[config.mk]
export PLATFORM = ihp-sg13g2
export DESIGN_NAME = ramb4_s4_fifo_ctrl_flat
export DESIGN_NICKNAME = d
export VERILOG_FILES = /design/src/rtl/ramb4_s4_fifo_ctrl_pkg.sv /design/src/rtl/ramb4_s4_fifo_ctrl_if.sv /design/src/rtl/ramb4_s4_fifo_ctrl_arb.sv /design/src/rtl/ramb4_s4_fifo_ctrl.sv /design/src/flat_wrapper.sv
export SDC_FILE = /design/constraint.sdc
export NUM_CORES = 1
export LEC_CHECK = 0
export ABC_AREA = 1
export BUFFER_PORTS_ARGS = -buffer_cell sg13g2_buf_2
export CORE_MARGIN = 20
export CORE_UTILIZATION = 50
export DETAILED_ROUTE_END_ITERATION = 16
export HOLD_SLACK_MARGIN = 0.08
export PLACE_DENSITY = 0.77
export SLEW_MARGIN = 30
export SYNTH_ARGS = -nofsm -noshare
export SYNTH_HDL_FRONTEND = slang
export SYNTH_SLANG_ARGS = --single-unit
[constraint.sdc]
create_clock -name i_clk -period 1.9 [get_ports i_clk]
set_input_delay 0.095 -clock i_clk [delete_from_list [all_inputs] [get_ports i_clk]]
set_output_delay 0.095 -clock i_clk [all_outputs]
set_load 0.02 [all_outputs]
[src/rtl/ramb4_s4_fifo_ctrl_pkg.sv]
// Shared constants and types for the RAMB4_S4 FIFO controller.
package ramb4_fifo_pkg;

    // Default geometry of the 1024x4 block RAM behind the controller
    localparam int FIFO_ADDR_W = 10;
    localparam int FIFO_DATA_W = 4;

    // Which side owns the single RAM port in a given cycle
    typedef enum logic [1:0] {
        GNT_NONE,
        GNT_WR,
        GNT_RD
    } grant_t;

endpackage

[src/rtl/ramb4_s4_fifo_ctrl_if.sv]
// Push/pop bus plus the RAM pin bundle of the FIFO controller.
// slave  = controller side, master = surrounding logic and RAM side.
interface ramb4_s4_fifo_ctrl_if #(
    parameter int ADDR_W = ramb4_fifo_pkg::FIFO_ADDR_W,
    parameter int DATA_W = ramb4_fifo_pkg::FIFO_DATA_W
);
    logic              wr_valid;
    logic [DATA_W-1:0] wr_data;
    logic              wr_ready;
    logic              rd_req;
    logic              rd_ack;
    logic              rd_valid;
    logic [DATA_W-1:0] rd_data;
    logic              full;
    logic              empty;
    logic              afull;
    logic              aempty;
    logic              ovf;
    logic              udf;
    logic [ADDR_W-1:0] ram_addr;
    logic [DATA_W-1:0] ram_di;
    logic              ram_we;
    logic              ram_en;
    logic [DATA_W-1:0] ram_do;

    modport slave (
        input  wr_valid, wr_data, rd_req, ram_do,
        output wr_ready, rd_ack, rd_valid, rd_data,
               full, empty, afull, aempty, ovf, udf,
               ram_addr, ram_di, ram_we, ram_en
    );

    modport master (
        output wr_valid, wr_data, rd_req, ram_do,
        input  wr_ready, rd_ack, rd_valid, rd_data,
               full, empty, afull, aempty, ovf, udf,
               ram_addr, ram_di, ram_we, ram_en
    );
endinterface

[src/rtl/ramb4_s4_fifo_ctrl_arb.sv]
// Single-port arbiter: picks write or read for the RAM each cycle.
// On a conflict the favoured side alternates so neither side starves.
module ramb4_fifo_arb
    import ramb4_fifo_pkg::*;
(
    input  logic   i_clk,
    input  logic   i_rst,
    input  logic   i_wr_elig,
    input  logic   i_rd_elig,
    output grant_t o_grant
);
    logic r_prio;
    logic w_prio_next;

    // Grant decision; priority flips only when both sides compete
    always_comb begin
        o_grant     = GNT_NONE;
        w_prio_next = r_prio;
        if (i_wr_elig && i_rd_elig) begin
            o_grant     = r_prio ? GNT_RD : GNT_WR;
            w_prio_next = ~r_prio;
        end else if (i_wr_elig) begin
            o_grant = GNT_WR;
        end else if (i_rd_elig) begin
            o_grant = GNT_RD;
        end
    end

    // Priority register, write favoured after reset
    always_ff @(posedge i_clk or posedge i_rst) begin
        if (i_rst) begin
            r_prio <= 1'b0;
        end else begin
            r_prio <= w_prio_next;
        end
    end
endmodule

[src/rtl/ramb4_s4_fifo_ctrl.sv]
// FIFO controller in front of a 1024x4 single-port block RAM.
// Optional sticky overflow/underflow flags: define RAMB4_FIFO_ERR_FLAGS_EN.
module ramb4_s4_fifo_ctrl
    import ramb4_fifo_pkg::*;
#(
    parameter int ADDR_W        = FIFO_ADDR_W,
    parameter int DATA_W        = FIFO_DATA_W,
    parameter int AFULL_THRESH  = 1000,
    parameter int AEMPTY_THRESH = 16
)(
    input logic                 i_clk,
    input logic                 i_rst,
    ramb4_s4_fifo_ctrl_if.slave fifo_bus
);
    localparam logic [ADDR_W:0] DEPTH      = {1'b1, {ADDR_W{1'b0}}};
    localparam logic [ADDR_W:0] AFULL_LVL  = (ADDR_W+1)'(AFULL_THRESH);
    localparam logic [ADDR_W:0] AEMPTY_LVL = (ADDR_W+1)'(AEMPTY_THRESH);

    logic [ADDR_W-1:0] r_wr_ptr;
    logic [ADDR_W-1:0] r_rd_ptr;
    logic [ADDR_W:0]   r_count;
    logic              r_rd_valid;
    logic              w_full;
    logic              w_empty;
    logic              w_wr_elig;
    logic              w_rd_elig;
    grant_t            w_grant;

    assign w_full  = (r_count == DEPTH);
    assign w_empty = (r_count == '0);

    // Reset gating keeps the RAM port quiet while reset is held
    assign w_wr_elig = fifo_bus.wr_valid & ~w_full  & ~i_rst;
    assign w_rd_elig = fifo_bus.rd_req   & ~w_empty & ~i_rst;

    ramb4_fifo_arb u_arb (
        .i_clk     (i_clk),
        .i_rst     (i_rst),
        .i_wr_elig (w_wr_elig),
        .i_rd_elig (w_rd_elig),
        .o_grant   (w_grant)
    );

    assign fifo_bus.wr_ready = (w_grant == GNT_WR);
    assign fifo_bus.rd_ack   = (w_grant == GNT_RD);
    assign fifo_bus.full     = w_full;
    assign fifo_bus.empty    = w_empty;
    assign fifo_bus.afull    = (r_count >= AFULL_LVL);
    assign fifo_bus.aempty   = (r_count <= AEMPTY_LVL);
    assign fifo_bus.rd_valid = r_rd_valid;
    assign fifo_bus.rd_data  = fifo_bus.ram_do;

    // RAM pin drive follows the grant; idle parks the address on rd_ptr
    always_comb begin
        fifo_bus.ram_en   = 1'b0;
        fifo_bus.ram_we   = 1'b0;
        fifo_bus.ram_addr = r_rd_ptr;
        fifo_bus.ram_di   = '0;
        case (w_grant)
            GNT_WR: begin
                fifo_bus.ram_en   = 1'b1;
                fifo_bus.ram_we   = 1'b1;
                fifo_bus.ram_addr = r_wr_ptr;
                fifo_bus.ram_di   = fifo_bus.wr_data;
            end
            GNT_RD: begin
                fifo_bus.ram_en   = 1'b1;
            end
            default: ;
        endcase
    end

    // Pointers, occupancy and read-valid pipeline stage
    always_ff @(posedge i_clk or posedge i_rst) begin
        if (i_rst) begin
            r_wr_ptr   <= '0;
            r_rd_ptr   <= '0;
            r_count    <= '0;
            r_rd_valid <= 1'b0;
        end else begin
            r_rd_valid <= (w_grant == GNT_RD);
            case (w_grant)
                GNT_WR: begin
                    r_wr_ptr <= r_wr_ptr + ADDR_W'(1);
                    r_count  <= r_count + (ADDR_W+1)'(1);
                end
                GNT_RD: begin
                    r_rd_ptr <= r_rd_ptr + ADDR_W'(1);
                    r_count  <= r_count - (ADDR_W+1)'(1);
                end
                default: ;
            endcase
        end
    end

`ifdef RAMB4_FIFO_ERR_FLAGS_EN
    logic r_ovf;
    logic r_udf;

    // Sticky capture of pushes into a full FIFO and pops from an empty one
    always_ff @(posedge i_clk or posedge i_rst) begin
        if (i_rst) begin
            r_ovf <= 1'b0;
            r_udf <= 1'b0;
        end else begin
            if (fifo_bus.wr_valid && w_full) begin
                r_ovf <= 1'b1;
            end
            if (fifo_bus.rd_req && w_empty) begin
                r_udf <= 1'b1;
            end
        end
    end

    assign fifo_bus.ovf = r_ovf;
    assign fifo_bus.udf = r_udf;
`else
    assign fifo_bus.ovf = 1'b0;
    assign fifo_bus.udf = 1'b0;
`endif

endmodule
[src/flat_wrapper.sv]
// flat-port wrapper written by rule: the top's interface ports become plain ports
module ramb4_s4_fifo_ctrl_flat import ramb4_fifo_pkg::*;
#(
    parameter int ADDR_W        = FIFO_ADDR_W,
    parameter int DATA_W        = FIFO_DATA_W,
    parameter int AFULL_THRESH  = 1000,
    parameter int AEMPTY_THRESH = 16
)
  (i_clk, i_rst, fifo_bus_wr_valid, fifo_bus_wr_data, fifo_bus_rd_req, fifo_bus_ram_do, fifo_bus_wr_ready, fifo_bus_rd_ack, fifo_bus_rd_valid, fifo_bus_rd_data, fifo_bus_full, fifo_bus_empty, fifo_bus_afull, fifo_bus_aempty, fifo_bus_ovf, fifo_bus_udf, fifo_bus_ram_addr, fifo_bus_ram_di, fifo_bus_ram_we, fifo_bus_ram_en);
  ramb4_s4_fifo_ctrl_if #(.ADDR_W(ADDR_W), .DATA_W(DATA_W)) fifo_bus_i ();
  input logic i_clk;
  input logic i_rst;
  input wire logic [$bits(fifo_bus_i.wr_valid)-1:0] fifo_bus_wr_valid;
  input wire logic [$bits(fifo_bus_i.wr_data)-1:0] fifo_bus_wr_data;
  input wire logic [$bits(fifo_bus_i.rd_req)-1:0] fifo_bus_rd_req;
  input wire logic [$bits(fifo_bus_i.ram_do)-1:0] fifo_bus_ram_do;
  output wire logic [$bits(fifo_bus_i.wr_ready)-1:0] fifo_bus_wr_ready;
  output wire logic [$bits(fifo_bus_i.rd_ack)-1:0] fifo_bus_rd_ack;
  output wire logic [$bits(fifo_bus_i.rd_valid)-1:0] fifo_bus_rd_valid;
  output wire logic [$bits(fifo_bus_i.rd_data)-1:0] fifo_bus_rd_data;
  output wire logic [$bits(fifo_bus_i.full)-1:0] fifo_bus_full;
  output wire logic [$bits(fifo_bus_i.empty)-1:0] fifo_bus_empty;
  output wire logic [$bits(fifo_bus_i.afull)-1:0] fifo_bus_afull;
  output wire logic [$bits(fifo_bus_i.aempty)-1:0] fifo_bus_aempty;
  output wire logic [$bits(fifo_bus_i.ovf)-1:0] fifo_bus_ovf;
  output wire logic [$bits(fifo_bus_i.udf)-1:0] fifo_bus_udf;
  output wire logic [$bits(fifo_bus_i.ram_addr)-1:0] fifo_bus_ram_addr;
  output wire logic [$bits(fifo_bus_i.ram_di)-1:0] fifo_bus_ram_di;
  output wire logic [$bits(fifo_bus_i.ram_we)-1:0] fifo_bus_ram_we;
  output wire logic [$bits(fifo_bus_i.ram_en)-1:0] fifo_bus_ram_en;
  assign fifo_bus_i.wr_valid = fifo_bus_wr_valid;
  assign fifo_bus_i.wr_data = fifo_bus_wr_data;
  assign fifo_bus_i.rd_req = fifo_bus_rd_req;
  assign fifo_bus_i.ram_do = fifo_bus_ram_do;
  assign fifo_bus_wr_ready = fifo_bus_i.wr_ready;
  assign fifo_bus_rd_ack = fifo_bus_i.rd_ack;
  assign fifo_bus_rd_valid = fifo_bus_i.rd_valid;
  assign fifo_bus_rd_data = fifo_bus_i.rd_data;
  assign fifo_bus_full = fifo_bus_i.full;
  assign fifo_bus_empty = fifo_bus_i.empty;
  assign fifo_bus_afull = fifo_bus_i.afull;
  assign fifo_bus_aempty = fifo_bus_i.aempty;
  assign fifo_bus_ovf = fifo_bus_i.ovf;
  assign fifo_bus_udf = fifo_bus_i.udf;
  assign fifo_bus_ram_addr = fifo_bus_i.ram_addr;
  assign fifo_bus_ram_di = fifo_bus_i.ram_di;
  assign fifo_bus_ram_we = fifo_bus_i.ram_we;
  assign fifo_bus_ram_en = fifo_bus_i.ram_en;
  ramb4_s4_fifo_ctrl #(.ADDR_W(ADDR_W), .DATA_W(DATA_W), .AFULL_THRESH(AFULL_THRESH), .AEMPTY_THRESH(AEMPTY_THRESH)) u_core (.i_clk(i_clk), .i_rst(i_rst), .fifo_bus(fifo_bus_i));
endmodule
[ihp-sg13g2_excerpts/config.mk]
# Excerpt of ihp-sg13g2/config.mk
# The design's config.mk overrides what is set with ?=.
export DONT_USE_CELLS += \
sg13g2_lgcp_1 \
sg13g2_sighold \
sg13g2_slgcp_1 \
sg13g2_dfrbp_2
export IO_PLACER_V ?= Metal2
export IO_PLACER_H ?= Metal3
export MIN_ROUTING_LAYER    ?= Metal2
export MAX_ROUTING_LAYER    ?= Metal5
[ihp-sg13g2_excerpts/tech.lef]
# Excerpt of ihp-sg13g2/lef/sg13g2_tech.lef
LAYER Metal1
  TYPE ROUTING ;
  DIRECTION HORIZONTAL ;
  PITCH 0.42 ;
  WIDTH 0.16 ;
END Metal1
LAYER Metal2
  TYPE ROUTING ;
  DIRECTION VERTICAL ;
  PITCH 0.48 ;
  WIDTH 0.20 ;
END Metal2
LAYER Metal3
  TYPE ROUTING ;
  DIRECTION HORIZONTAL ;
  PITCH 0.42 ;
  WIDTH 0.20 ;
END Metal3
LAYER Metal4
  TYPE ROUTING ;
  DIRECTION VERTICAL ;
  PITCH 0.48 ;
  WIDTH 0.20 ;
END Metal4
LAYER Metal5
  TYPE ROUTING ;
  DIRECTION HORIZONTAL ;
  PITCH 0.42 ;
  WIDTH 0.20 ;
END Metal5
# Excerpt of ihp-sg13g2/lef/sg13g2_stdcell.lef
SITE CoreSite
  CLASS CORE ;
  SIZE 0.48 BY 3.78 ;
END CoreSite
[ihp-sg13g2_excerpts/setRC.tcl]
# Excerpt of ihp-sg13g2/setRC.tcl
# Resistance in kohm and capacitance in pF, per um of wire. Final timing uses extracted values instead.
set_layer_rc -layer Metal2 -resistance 2.53519E-03 -capacitance 1.69121E-04
set_layer_rc -layer Metal3 -resistance 1.54329E-03 -capacitance 1.82832E-04
set_layer_rc -layer Metal4 -resistance 6.31424E-04 -capacitance 1.66454E-04
set_layer_rc -layer Metal5 -resistance 6.84051E-04 -capacitance 8.57431E-05
set_wire_rc -signal -resistance 2.07259E-03 -capacitance 1.73072E-04
set_wire_rc -clock -resistance 2.48603E-03 -capacitance 1.44812E-04
[ihp-sg13g2_excerpts/cells.lib]
/* Parts of the Liberty data used for synthesis and timing (excerpt, values as in the source). It
   holds, for a selection of cell families, the type with the most instances after synthesis (run
   1). It also covers part of the worst setup path after synthesis (run 1). Some of that path's arcs
   have their delay table, in full. Where several tables fit an arc's edges, the slowest sets its
   delay; tables that set no delay on this path are left out. The other tables are samples, cut to
   their first index points. Everything else is left out. */
/* ihp-sg13g2/lib/sg13g2_stdcell_typ_1p20V_25C.lib */
library (sg13g2_stdcell_typ_1p20V_25C) {
  delay_model : table_lookup;
  capacitive_load_unit (1,pf);
  leakage_power_unit : "1pW";
  time_unit : "1ns";
  voltage_unit : "1V";
  nom_temperature : 25;
  nom_voltage : 1.2;
  operating_conditions (sg13g2_stdcell_typ_1p20V_25C) {
    process : 1;
    temperature : 25;
    voltage : 1.2;
  }
  power_lut_template (POWER_7x7ds1) {
    variable_1 : input_transition_time;
    variable_2 : total_output_net_capacitance;
  }
  lu_table_template (TIMING_DELAY_7x7ds1) {
    variable_1 : input_net_transition;
    variable_2 : total_output_net_capacitance;
  }
  power_lut_template (passive_POWER_7x1ds1) {
    variable_1 : input_transition_time;
  }
  cell (sg13g2_dfrbpq_1) {
    area : 48.9888;
    cell_leakage_power : 510.516;
    pin (Q) {
      direction : "output";
      function : "IQ";
      max_capacitance : 0.3;
    }
    pin (CLK) {
      direction : "input";
      capacitance : 0.00276968;
      internal_power () {
        rise_power (passive_POWER_7x1ds1) {
          index_1 ("0.0186, 0.0966, 0.174");
          values ( \
            "0.0110468, 0.0106605, 0.0106869" \
          );
        }
      }
    }
    pin (D) {
      direction : "input";
      capacitance : 0.00141962;
    }
    pin (RESET_B) {
      direction : "input";
      capacitance : 0.00508666;
    }
    ff (IQ,IQN) {
      clear : "RESET_B'";
      clocked_on : "CLK";
      next_state : "D";
    }
  }
  cell (sg13g2_inv_1) {
    area : 5.4432;
    cell_leakage_power : 63.0032;
    pin (Y) {
      direction : "output";
      function : "!(A)";
      max_capacitance : 0.3;
    }
    pin (A) {
      direction : "input";
      capacitance : 0.00286745;
    }
  }
  cell (sg13g2_nand2_1) {
    area : 7.2576;
    cell_leakage_power : 81.2456;
    pin (Y) {
      direction : "output";
      function : "!(A*B)";
      max_capacitance : 0.3;
    }
    pin (A) {
      direction : "input";
      capacitance : 0.00288593;
    }
    pin (B) {
      direction : "input";
      capacitance : 0.00297812;
    }
  }
  cell (sg13g2_nand2_2) {
    area : 10.8864;
    pin (Y) {
      direction : "output";
      function : "!(A*B)";
      max_capacitance : 0.6;
      timing () {
        related_pin : "A";
        timing_sense : negative_unate;
        timing_type : combinational;
        cell_fall (TIMING_DELAY_7x7ds1) {
          index_1 ("0.0186, 0.0966, 0.174, 0.3294, 0.6408, 1.263, 2.5074");
          index_2 ("0.001, 0.0468, 0.078, 0.1296, 0.216, 0.36, 0.6");
          values ( \
            "0.027759, 0.128487, 0.194985, 0.3049, 0.488909, 0.795165, 1.30555", \
            "0.0486642, 0.169885, 0.237191, 0.347275, 0.531201, 0.837848, 1.34838", \
            "0.0604594, 0.205843, 0.277278, 0.388975, 0.572965, 0.879277, 1.39052", \
            "0.0763355, 0.262417, 0.345925, 0.467489, 0.655471, 0.962134, 1.4726", \
            "0.099341, 0.346731, 0.452737, 0.598365, 0.809961, 1.12933, 1.64114", \
            "0.131764, 0.467953, 0.607116, 0.796369, 1.05556, 1.42464, 1.97195", \
            "0.178595, 0.631576, 0.82412, 1.07624, 1.41814, 1.88283, 2.53313" \
          );
        }
      }
    }
    pin (A) {
      direction : "input";
      capacitance : 0.00559162;
    }
    pin (B) {
      direction : "input";
      capacitance : 0.00571313;
    }
  }
  cell (sg13g2_nor2b_2) {
    area : 12.7008;
    pin (Y) {
      direction : "output";
      function : "!(A+!B_N)";
      max_capacitance : 0.6;
      timing () {
        related_pin : "A";
        timing_sense : negative_unate;
        timing_type : combinational;
        cell_rise (TIMING_DELAY_7x7ds1) {
          index_1 ("0.0186, 0.0966, 0.174, 0.3294, 0.6408, 1.263, 2.5074");
          index_2 ("0.001, 0.0468, 0.078, 0.1296, 0.216, 0.36, 0.6");
          values ( \
            "0.0307219, 0.166918, 0.257092, 0.405377, 0.653767, 1.06762, 1.75655", \
            "0.0513053, 0.202243, 0.292557, 0.441398, 0.690123, 1.10406, 1.79484", \
            "0.0617032, 0.235822, 0.327424, 0.476224, 0.724669, 1.13937, 1.82792", \
            "0.0761514, 0.293664, 0.394833, 0.548381, 0.797729, 1.21153, 1.90119", \
            "0.0947806, 0.380969, 0.505954, 0.681406, 0.944173, 1.36145, 2.05083", \
            "0.118572, 0.500238, 0.662401, 0.883606, 1.19224, 1.64553, 2.34493", \
            "0.148311, 0.654464, 0.874507, 1.16672, 1.56439, 2.11179, 2.89584" \
          );
        }
      }
    }
    pin (A) {
      direction : "input";
      capacitance : 0.00567165;
    }
    pin (B_N) {
      direction : "input";
      capacitance : 0.00268047;
    }
  }
  cell (sg13g2_o21ai_1) {
    area : 9.072;
    cell_leakage_power : 126.64;
    pin (Y) {
      direction : "output";
      function : "!((A1+A2)*B1)";
      max_capacitance : 0.3;
    }
    pin (A1) {
      direction : "input";
      capacitance : 0.00337155;
    }
    pin (A2) {
      direction : "input";
      capacitance : 0.0033406;
    }
    pin (B1) {
      direction : "input";
      capacitance : 0.00320963;
    }
  }
  cell (sg13g2_xnor2_1) {
    area : 14.5152;
    cell_leakage_power : 194.767;
    pin (Y) {
      direction : "output";
      function : "!(A^B)";
      max_capacitance : 0.3;
      timing () {
        related_pin : "B";
        timing_sense : positive_unate;
        timing_type : combinational;
        when : "A";
        cell_rise (TIMING_DELAY_7x7ds1) {
          index_1 ("0.0186, 0.0966, 0.174, 0.3294, 0.6408, 1.263, 2.5074");
          index_2 ("0.001, 0.0234, 0.039, 0.0648, 0.108, 0.18, 0.3");
          values ( \
            "0.0680719, 0.134896, 0.177704, 0.248856, 0.36832, 0.567506, 0.899342", \
            "0.100331, 0.168662, 0.211868, 0.283028, 0.402285, 0.601294, 0.933372", \
            "0.121679, 0.190904, 0.234317, 0.305513, 0.424818, 0.623668, 0.955764", \
            "0.151833, 0.223555, 0.266759, 0.337825, 0.457747, 0.656362, 0.988317", \
            "0.193827, 0.272249, 0.315637, 0.386263, 0.505466, 0.704191, 1.03646", \
            "0.248798, 0.339586, 0.384086, 0.45566, 0.573466, 0.77121, 1.1025", \
            "0.320612, 0.432492, 0.480335, 0.552726, 0.672576, 0.87284, 1.20327" \
          );
        }
      }
      internal_power () {
        related_pin : "B";
        rise_power (POWER_7x7ds1) {
          index_1 ("0.0186, 0.0966, 0.174");
          index_2 ("0.001, 0.0234");
          values ( \
            "0.00795466, 0.0079216", \
            "0.00761747, 0.00777512", \
            "0.00762305, 0.00778906" \
          );
        }
      }
    }
    pin (A) {
      direction : "input";
      capacitance : 0.00562179;
    }
    pin (B) {
      direction : "input";
      capacitance : 0.00508831;
    }
  }
}
==> Use of the excerpt's cells after synthesis (run 1) <==
{ "synth_cells_by_type": {"columns": ["lib_cell", "n", "total_area_um2"], "rows": [
  ["dfrbpq_1", 33, 1616.6],
  ["xnor2_1", 31, 450.0],
  ["inv_1", 31, 168.7],
  ["nand2_1", 28, 203.2],
  ["o21ai_1", 21, 190.5],
  ["nand2_2", 7, 76.2],
  ["nor2b_2", 2, 25.4],
  ["other types (16)", 88, 814.7],
  ["total", 241, 3545.3]
]} }

==> Cell delays on the worst setup path before layout (run 1) <==
No wires, ideal clock.
{ "synth_path_start": {"path_type": "input to register", "input_arrival_ns": 0.0950} }
{ "synth_path_arcs": {"columns": ["lib_cell", "arc", "edges", "in_slew_ns", "load_pF", "cell_delay_ns"], "rows": [
  ["inv_1", "A to Y", "fall to rise", 0.0000, 0.1713, 0.4833],
  ["nand3_1", "B to Y", "rise to fall", 0.6945, 0.0028, 0.1759],
  ["inv_1", "A to Y", "fall to rise", 0.1314, 0.0116, 0.0907],
  ["nand2_2", "A to Y", "rise to fall", 0.0742, 0.0183, 0.0863],
  ["inv_4", "A to Y", "fall to rise", 0.0736, 0.0380, 0.0617],
  ["nand2_2", "A to Y", "rise to fall", 0.0543, 0.0137, 0.0678],
  ["nor2b_2", "A to Y", "fall to rise", 0.0580, 0.0080, 0.0632],
  ["inv_1", "A to Y", "rise to fall", 0.0577, 0.0055, 0.0428],
  ["nor2_2", "B to Y", "fall to rise", 0.0306, 0.0110, 0.0656],
  ["inv_1", "A to Y", "rise to fall", 0.0654, 0.0054, 0.0451],
  ["nor3_2", "C to Y", "fall to rise", 0.0318, 0.0138, 0.1084],
  ["nand2_2", "A to Y", "rise to fall", 0.1237, 0.0105, 0.0798],
  ["nor2_2", "B to Y", "fall to rise", 0.0607, 0.0108, 0.0751],
  ["nand2_2", "A to Y", "rise to fall", 0.0686, 0.0105, 0.0648],
  ["nor2_2", "B to Y", "fall to rise", 0.0517, 0.0051, 0.0533],
  ["xnor2_1", "B to Y", "rise to rise", 0.0451, 0.0014, 0.0803]
]} }
{ "synth_path_end": {"arrival_ns": 1.7392, "t_required_ns": 1.7756, "setup_slack_ns": 0.0364} }

==> out/metrics.yaml, run 1 <==
status: "finished clean"
syn-cell-area_mm2: 0.003545
vias: 1677
dp_cells: 278
synth_ff_type: "dfrbpq_1"
diodes: 0
leakage_nw: 169.7
synth_comb_area_leader: "simple AND/OR/NAND/NOR gates"
viasPerCell: 5.192
crit_family: "simple AND/OR/NAND/NOR gates"
drc_errors: 0
hold_depth: 5
slowest_delay_ps: 210
startpoint: "u_core.r_count[6]$_DFFE_PP0P_"
clock-sinks: 33
synth_xor_xnor_area_share_pct: 13.92
timing.final.crit_share_pct: 96.33
io_pins: 41
rr_worst_depth: 16
htreeDepth: 3
fmax_mhz: 546.4
cts.clk_slew.worst_paths_ps: 40
yosys_warnings: 1
fin_total_pwr_w: 0.002804
cpMostUsedCell: "nand3_1"
die_h_um: 124.2
slew_violations: 0
synth.avg_cell_area_um2: 14.71
grt_util_all_layers_pct: 5.565
synth_mux_area_share_pct: 0
die-area_mm2: 0.01543
required_ps: 2010
drv_fanout: 0
period_needed_ps: 1830
finalSetupViolations: 0
vdd.ir_drop.worst_mv: 4.711
combPwrFrac_pct: 34.8
gp_congestion: 0.5111
drtAntennaViolNets: 0
reg2reg_to: "u_core.r_count[10]$_DFFE_PP0P_"
r2r_slack_ps: 70
yosysSeqAreaShare_pct: 45.60
grt-ovfl-total: 0
metal2_length_um: 3438
final_nets: 330
grt_pass1_vias: 1647
tightest_slew_ps: 230.4
post_drt_wl_per_cell_um: 19.25
ys_ff_latch: 33
slowest_stage: "dfrbpq_2"
syn_to_final_growth_pct: 21.60
io_buffer_count: 30
core_region_area_mm2: 0.006668
dr.max_layer_used: "Metal4"
stdcell_count: 323
crit_type: "flop to flop"
seq_power_share_pct: 52.5
rsz0062_at_grt: "true"
cp-start-kind: "flop"
cts_hold_buf: 0
die_w_um: 124.2
slew_headroom_pct: 90.81
hold_violations: 0
netlist_instances: 241
dp_hpwl_um: 4582
root_buffer: "buf_4"
synth_compound_area_share_pct: 8.598
p_clk_share_pct: 12.7
drt_first_pass_iters: 4
antenna_found_initial: 0
swShare_pct: 30.72
r2r_start: "u_core.r_count[6]$_DFFE_PP0P_"
drive_above_1_share_pct: 25.08
start_util_pct: 53.17
clockBufferDepth: 2
cts_tree: "done"
clk_latency_ps: 230
holdCritPathClass: "primary input to flop"
yosysUniqueCellTypes: 23
drtIter0Drc: 82
wl_metal3_um: 2667
intPower_w: 0.001942
drt-total-wl_um: 6219
critPathBufInv: 2
critical_path.endpoint_type: "flop"
grt_pass1_wl_um: 9597
cp.arrival_ps: 1940
min-delay-start: "fifo_bus_wr_valid"
worstPathCellList: "nor2_2 > nand2_2 > nor2b_2 > nand3_1 > nand3_1 > nand2_2 > buf_8 > buf_1 > xnor2_1 > nor2b_2 > nand3_1 > nand3_1 > nand4_1 > a21oi_1 > o21ai_1 > xnor2_1"
p_sw_w: 0.0008614
rows: 21
skew_ps: 4.511
numCtsBuffers: 9
yosys.area_share.simple_pct: 23.90
power.density_mw_per_mm2: 650.3
min_to: "u_core.u_arb.r_prio$_DFFE_PP0P_"
wl_metal4_um: 113
cap_violations: 0
tap_cells: 0
crit_path_max_fanout: 8
grt_max_degree: 9
## power by group through the flow
stage	clock, W	combinational [W]	sequential, W
finish	0.000357	0.000975	0.00147
global route	0.000395	0.00109	0.00149
CTS	0.000366	0.000868	0.00146
detailed placement	0	0.000864	0.00147
global placement	0	0.000849	0.00147
floorplan	0	0.000649	0.00144
## layout make-up
class                   count  area (um2)
clock buffers               9       130.6
tie cells                   2       14.52
inverters                  34       197.8
fillers                   346        2357
flip-flops and latches     33        1626
repair buffers             76       626.0
clock inverters             7       38.10
multi-input cells         162        1678
## Yosys cell counts (2+ instances only)
cell type	count	share of area (%)
xnor2_1	31	13
nor2_2	6	1.8
inv_2	2	0.41
dfrbpq_1	33	46
inv_1	31	4.8
nor2b_2	2	0.72
nor2_1	15	3.1
nor3_1	2	0.51
nand2b_1	4	1.0
nand3_1	16	4.1
nor2b_1	9	2.3
nand4_1	2	0.61
nor3_2	4	1.8
o21ai_1	21	5.4
buf_1	10	2.0
xor2_1	3	1.2
a21oi_1	11	2.8
nand2_2	7	2.1
nand2_1	28	5.7
## registers in the layout, indices dropped and copies added, names as in the netlist
name / count
u_core.r_count: 11
u_core.r_rd_ptr: 10
u_core.r_wr_ptr: 10
u_core.fifo_bus.rd_valid: 1
u_core.u_arb.r_prio: 1
## metal layers
| layer | up-vias | global-route usage, % |
|---|---|---|
| Metal4 | 0 | 0 |
| Metal2 | 725 | 13.70 |
| Metal5 | - | 0 |
| Metal3 | 17 | 9.116 |
| Metal1 | 935 | - |
## metrics by stage
step                area, um2  hold WS [ps]  TNS, ps  util [%]  setup WS, ps
floorplan                3553         260.1        0         -         36.38
global placement         3883         190.1        0     58.23         72.51
detailed placement       3883         190.1        0     58.23         30.49
CTS                      4052         163.5        0     60.76         26.30
global route             4311         168.9   -290.6     64.65        -107.6
finish                   4311         169.4        0     64.65         69.69
## worst min-delay path: stages
cell     delay [ps]
buf_2            60
nand3_1          40
inv_1            60
nand2_1          50
xnor2_1          50
## cells in the final DEF, fill, tap and decap left out, types with 2 or more instances in the layout
cell      count
a21oi_1      11
buf_1        43
buf_2        32
buf_4         9
dfrbpq_1     28
dfrbpq_2      5
inv_1        36
inv_2         4
nand2_1      23
nand2_2      12
nand2b_1      4
nand3_1      16
nand4_1       2
nor2_1       12
nor2_2        9
nor2b_1       8
nor2b_2       3
nor3_1        2
nor3_2        4
o21ai_1      21
tielo         2
xnor2_1      31
xor2_1        3
## cells by family (layout without fill, tap and decap cells)
group	after synthesis	in the layout
AOI/OAI and AO/OA	33	33
buffers and inverters	45	126
DFF	33	33
xor gates and xnor gates	34	34
and+or+nand+nor	95	95
other	1	2
## worst max-delay path by stage
stage / endpoint / slack (ps) / cells after the start
floorplan: u_core.r_wr_ptr[9]$_DFFE_PP0P_ / 40 / 16
detailed placement: u_core.r_count[10]$_DFFE_PP0P_ / 30 / 15
finish: u_core.r_count[10]$_DFFE_PP0P_ / 70 / 16
global placement: u_core.r_count[10]$_DFFE_PP0P_ / 70 / 15
global route: u_core.r_count[8]$_DFFE_PP0P_ / -110 / 17
CTS: u_core.r_count[10]$_DFFE_PP0P_ / 30 / 15
## timing repair
item,4_1_cts,5_1_grt
resized for setup,0,18
setup buffers,0,29
endpoints found under the setup margin,0,8
endpoints found under the hold margin,0,0
(Power assumes the default switching activity.)
==> run 2: changes to the inputs <==
Settings changed: SETUP_SLACK_MARGIN set to 0.3.
==> out/metrics.yaml, run 2 (synthesis results as in run 1) <==
status: "complete, but fails checks"
failed_checks: "negative setup slack"
rows: 21  # unchanged
start_util_pct: 53.17  # unchanged
fin_total_pwr_w: 0.003169  # +13%
crit_path_max_fanout: 3  # -5
final_util_pct: 78.37  # +14 points
tap_cells: 0  # unchanged
setup_ws_ps: -110.0  # -179.7 ps
cts_tree: "done"
worstPathCellList: "nor2_2 > buf_2 > nand3_1 > nor3_2 > buf_1 > buf_1 > buf_1 > buf_1 > buf_1 > buf_2 > buf_1 > buf_1 > buf_1 > buf_2 > buf_2 > buf_1 > buf_2 > buf_8"
htreeDepth: 3  # unchanged
drive_above_1_share_pct: 30.46  # +5.4 points
finalSetupViolations: 7  # +7
drt-total-wl_um: 11010  # +77%
die_h_um: 124.2  # unchanged
drc_errors: 0  # unchanged
dp_hpwl_um: 4992  # +8.9%
clockBufferDepth: 2  # unchanged
slew_violations: 0  # unchanged
drt_first_pass_iters: 4  # unchanged
period_needed_ps: 2010  # +179.7 ps
core_region_area_mm2: 0.006668  # unchanged
tns_ps: -491.6  # -491.6 ps
cap_violations: 0  # unchanged
grt_pass1_vias: 2224  # +35%
tightest_slew_ps: 242.4  # +11.98 ps
grtUsagemetal2_pct: 21.23  # +7.5 points
reg2reg_to: "u_core.r_count[10]$_DFFE_PP0P_"
drtIter0Drc: 243  # +200%
holdCritPathClass: "primary input to async pin"
io_pins: 41  # unchanged
use_metal3_pct: 11.08  # +2.0 points
dp_worst_setup_slack_ps: -67.04  # -97.53 ps
cp.arrival_ps: 1910  # -30 ps
grt_use_metal4_pct: 0.6352  # +0.64 points
final_cell_mix: "buf_1, buf_2, xnor2_1"
die-area_mm2: 0.01543  # unchanged
cts_hold_buf: 0  # unchanged
diodes: 0  # unchanged
slowest_delay_ps: 190  # -20 ps
required_ps: 1800  # -210 ps
power.density_mw_per_mm2: 606.4  # -6.8%
drv_fanout: 0  # unchanged
slowest_stage: "dfrbpq_2"
clk_latency_ps: 230  # about the same
top_register: "u_core.r_count"
cts.clk_slew.worst_paths_ps: 40  # about the same
syn_to_final_growth_pct: 47.39
grt_pass1_wl_um: 13840  # +44%
final_nets: 424  # +28%
timing.final.crit_share_pct: 105.8  # +9.5 points
root_buffer: "buf_4"
hold_violations: 0  # unchanged
io_buffer_count: 30  # unchanged
critical_path.endpoint_type: "output port"
grt.busiest_layer: "Metal2"
largestRegisters: "u_core.r_count (11), u_core.r_rd_ptr (10), u_core.r_wr_ptr (10)"
vdd.ir_drop.worst_mv: 8.229  # +75%
cp-start-kind: "flop"
crit_type: "flop to output port"
numCtsBuffers: 9  # unchanged
vias: 2506  # +49%
antenna_found_initial: 0  # unchanged
final_area_mm2: 0.005225  # +21%
cpMostUsedCell: "buf_1"
slew_headroom_pct: 90.33  # -0.48 points
dpl_cell_area_mm2: 0.003903  # +0.51%
fill_cells: 253  # -27%
post_drt_wl_per_cell_um: 26.39  # +37%
r2r_slack_ps: -100  # -170 ps
die_w_um: 124.2  # unchanged
viasPerCell: 6.010  # +16%
skew_ps: 5.972  # +1.461 ps
rr_worst_depth: 15  # -1
grt-ovfl-total: 0  # unchanged
gp_congestion: 0.5010  # -2.0%
clock-sinks: 33  # unchanged
fmax_mhz: 497.5  # -8.9%
leakage_nw: 137.6  # -19%
layout_commonest_cell: "buf_1"
largest_reg_flops: 11  # unchanged
grt_util_all_layers_pct: 7.891  # +2.3 points
grt_max_degree: 9  # unchanged
rsz0062_at_grt: "true"
r2r_start: "u_core.r_count[6]$_DFFE_PP0P_"
drtAntennaViolNets: 0  # unchanged
-- run 2: cell count changes in the layout (fill, tap and decap cells not counted), moves of 4 or more --
cell     change
buf_2       +19
nand2_1      -5
nand2_2      +5
buf_8        +4
buf_1       +68
inv_2        +5
inv_1        -7
-- run 2: worst max-delay path by stage --
stage,startpoint,slack (ps),endpoint,cells past startpoint
3_3_place_gp,u_core.r_count[0]$_DFFE_PP0P_,40,u_core.r_count[10]$_DFFE_PP0P_,15
2_1_floorplan,u_core.r_count[6]$_DFFE_PP0P_,210,u_core.r_wr_ptr[9]$_DFFE_PP0P_,18
3_5_place_dp,u_core.r_count[0]$_DFFE_PP0P_,-70,u_core.r_rd_ptr[9]$_DFFE_PP0P_,15
6_report,u_core.r_count[6]$_DFFE_PP0P_,-110,fifo_bus_empty,18
5_1_grt,u_core.r_count[6]$_DFFE_PP0P_,-230,fifo_bus_empty,18
4_1_cts,u_core.r_count[7]$_DFFE_PP0P_,170,fifo_bus_empty,17
-- run 2: where the power goes --
group          internal [W]  switching (W)
Sequential          0.00132       0.000167
Clock              0.000185       0.000199
Combinational      0.000560       0.000738
-- run 2: worst max-delay path: cells and delay by family, from the launching register on --
family,cells,cell delay (ps)
buffers and inverters,15,1130
flip-flops,1,190
AND/OR/NAND/NOR,3,360
-- run 2: layout make-up --
cell class	instances	area [um2]	share of cell area, %
clock buffer	9	130.6	2.500
clock inverter	7	38.10	0.7292
inverter	34	225.0	4.306
multi-input combinational	162	1729	33.09
sequential	33	1628	31.15
tie	2	14.52	0.2778
timing repair buffer	170	1461	27.95
-- run 2: metal layers --
metal / vias to the layer above / routed length [um]
Metal1: 1122 / -
Metal2: 1157 / 5364
Metal3: 227 / 4029
Metal4: 0 / 1612
Metal5: - / 0
-- run 2: stage by stage --
step	hold WS (ps)	cells
floorplan	260.1	242
global placement	190.1	279
detailed placement	190.1	279
CTS	111.3	384
global route	115.6	417
finish	125.9	417
-- run 2: what timing repair did --
| item | CTS | global route |
|---|---|---|
| setup buffers | 89 | 33 |
| endpoints found under the setup margin | 27 | 38 |
| resized for setup | 27 | 43 |
| pin swaps | 21 | 25 |
| endpoints found under the hold margin | 0 | 0 |
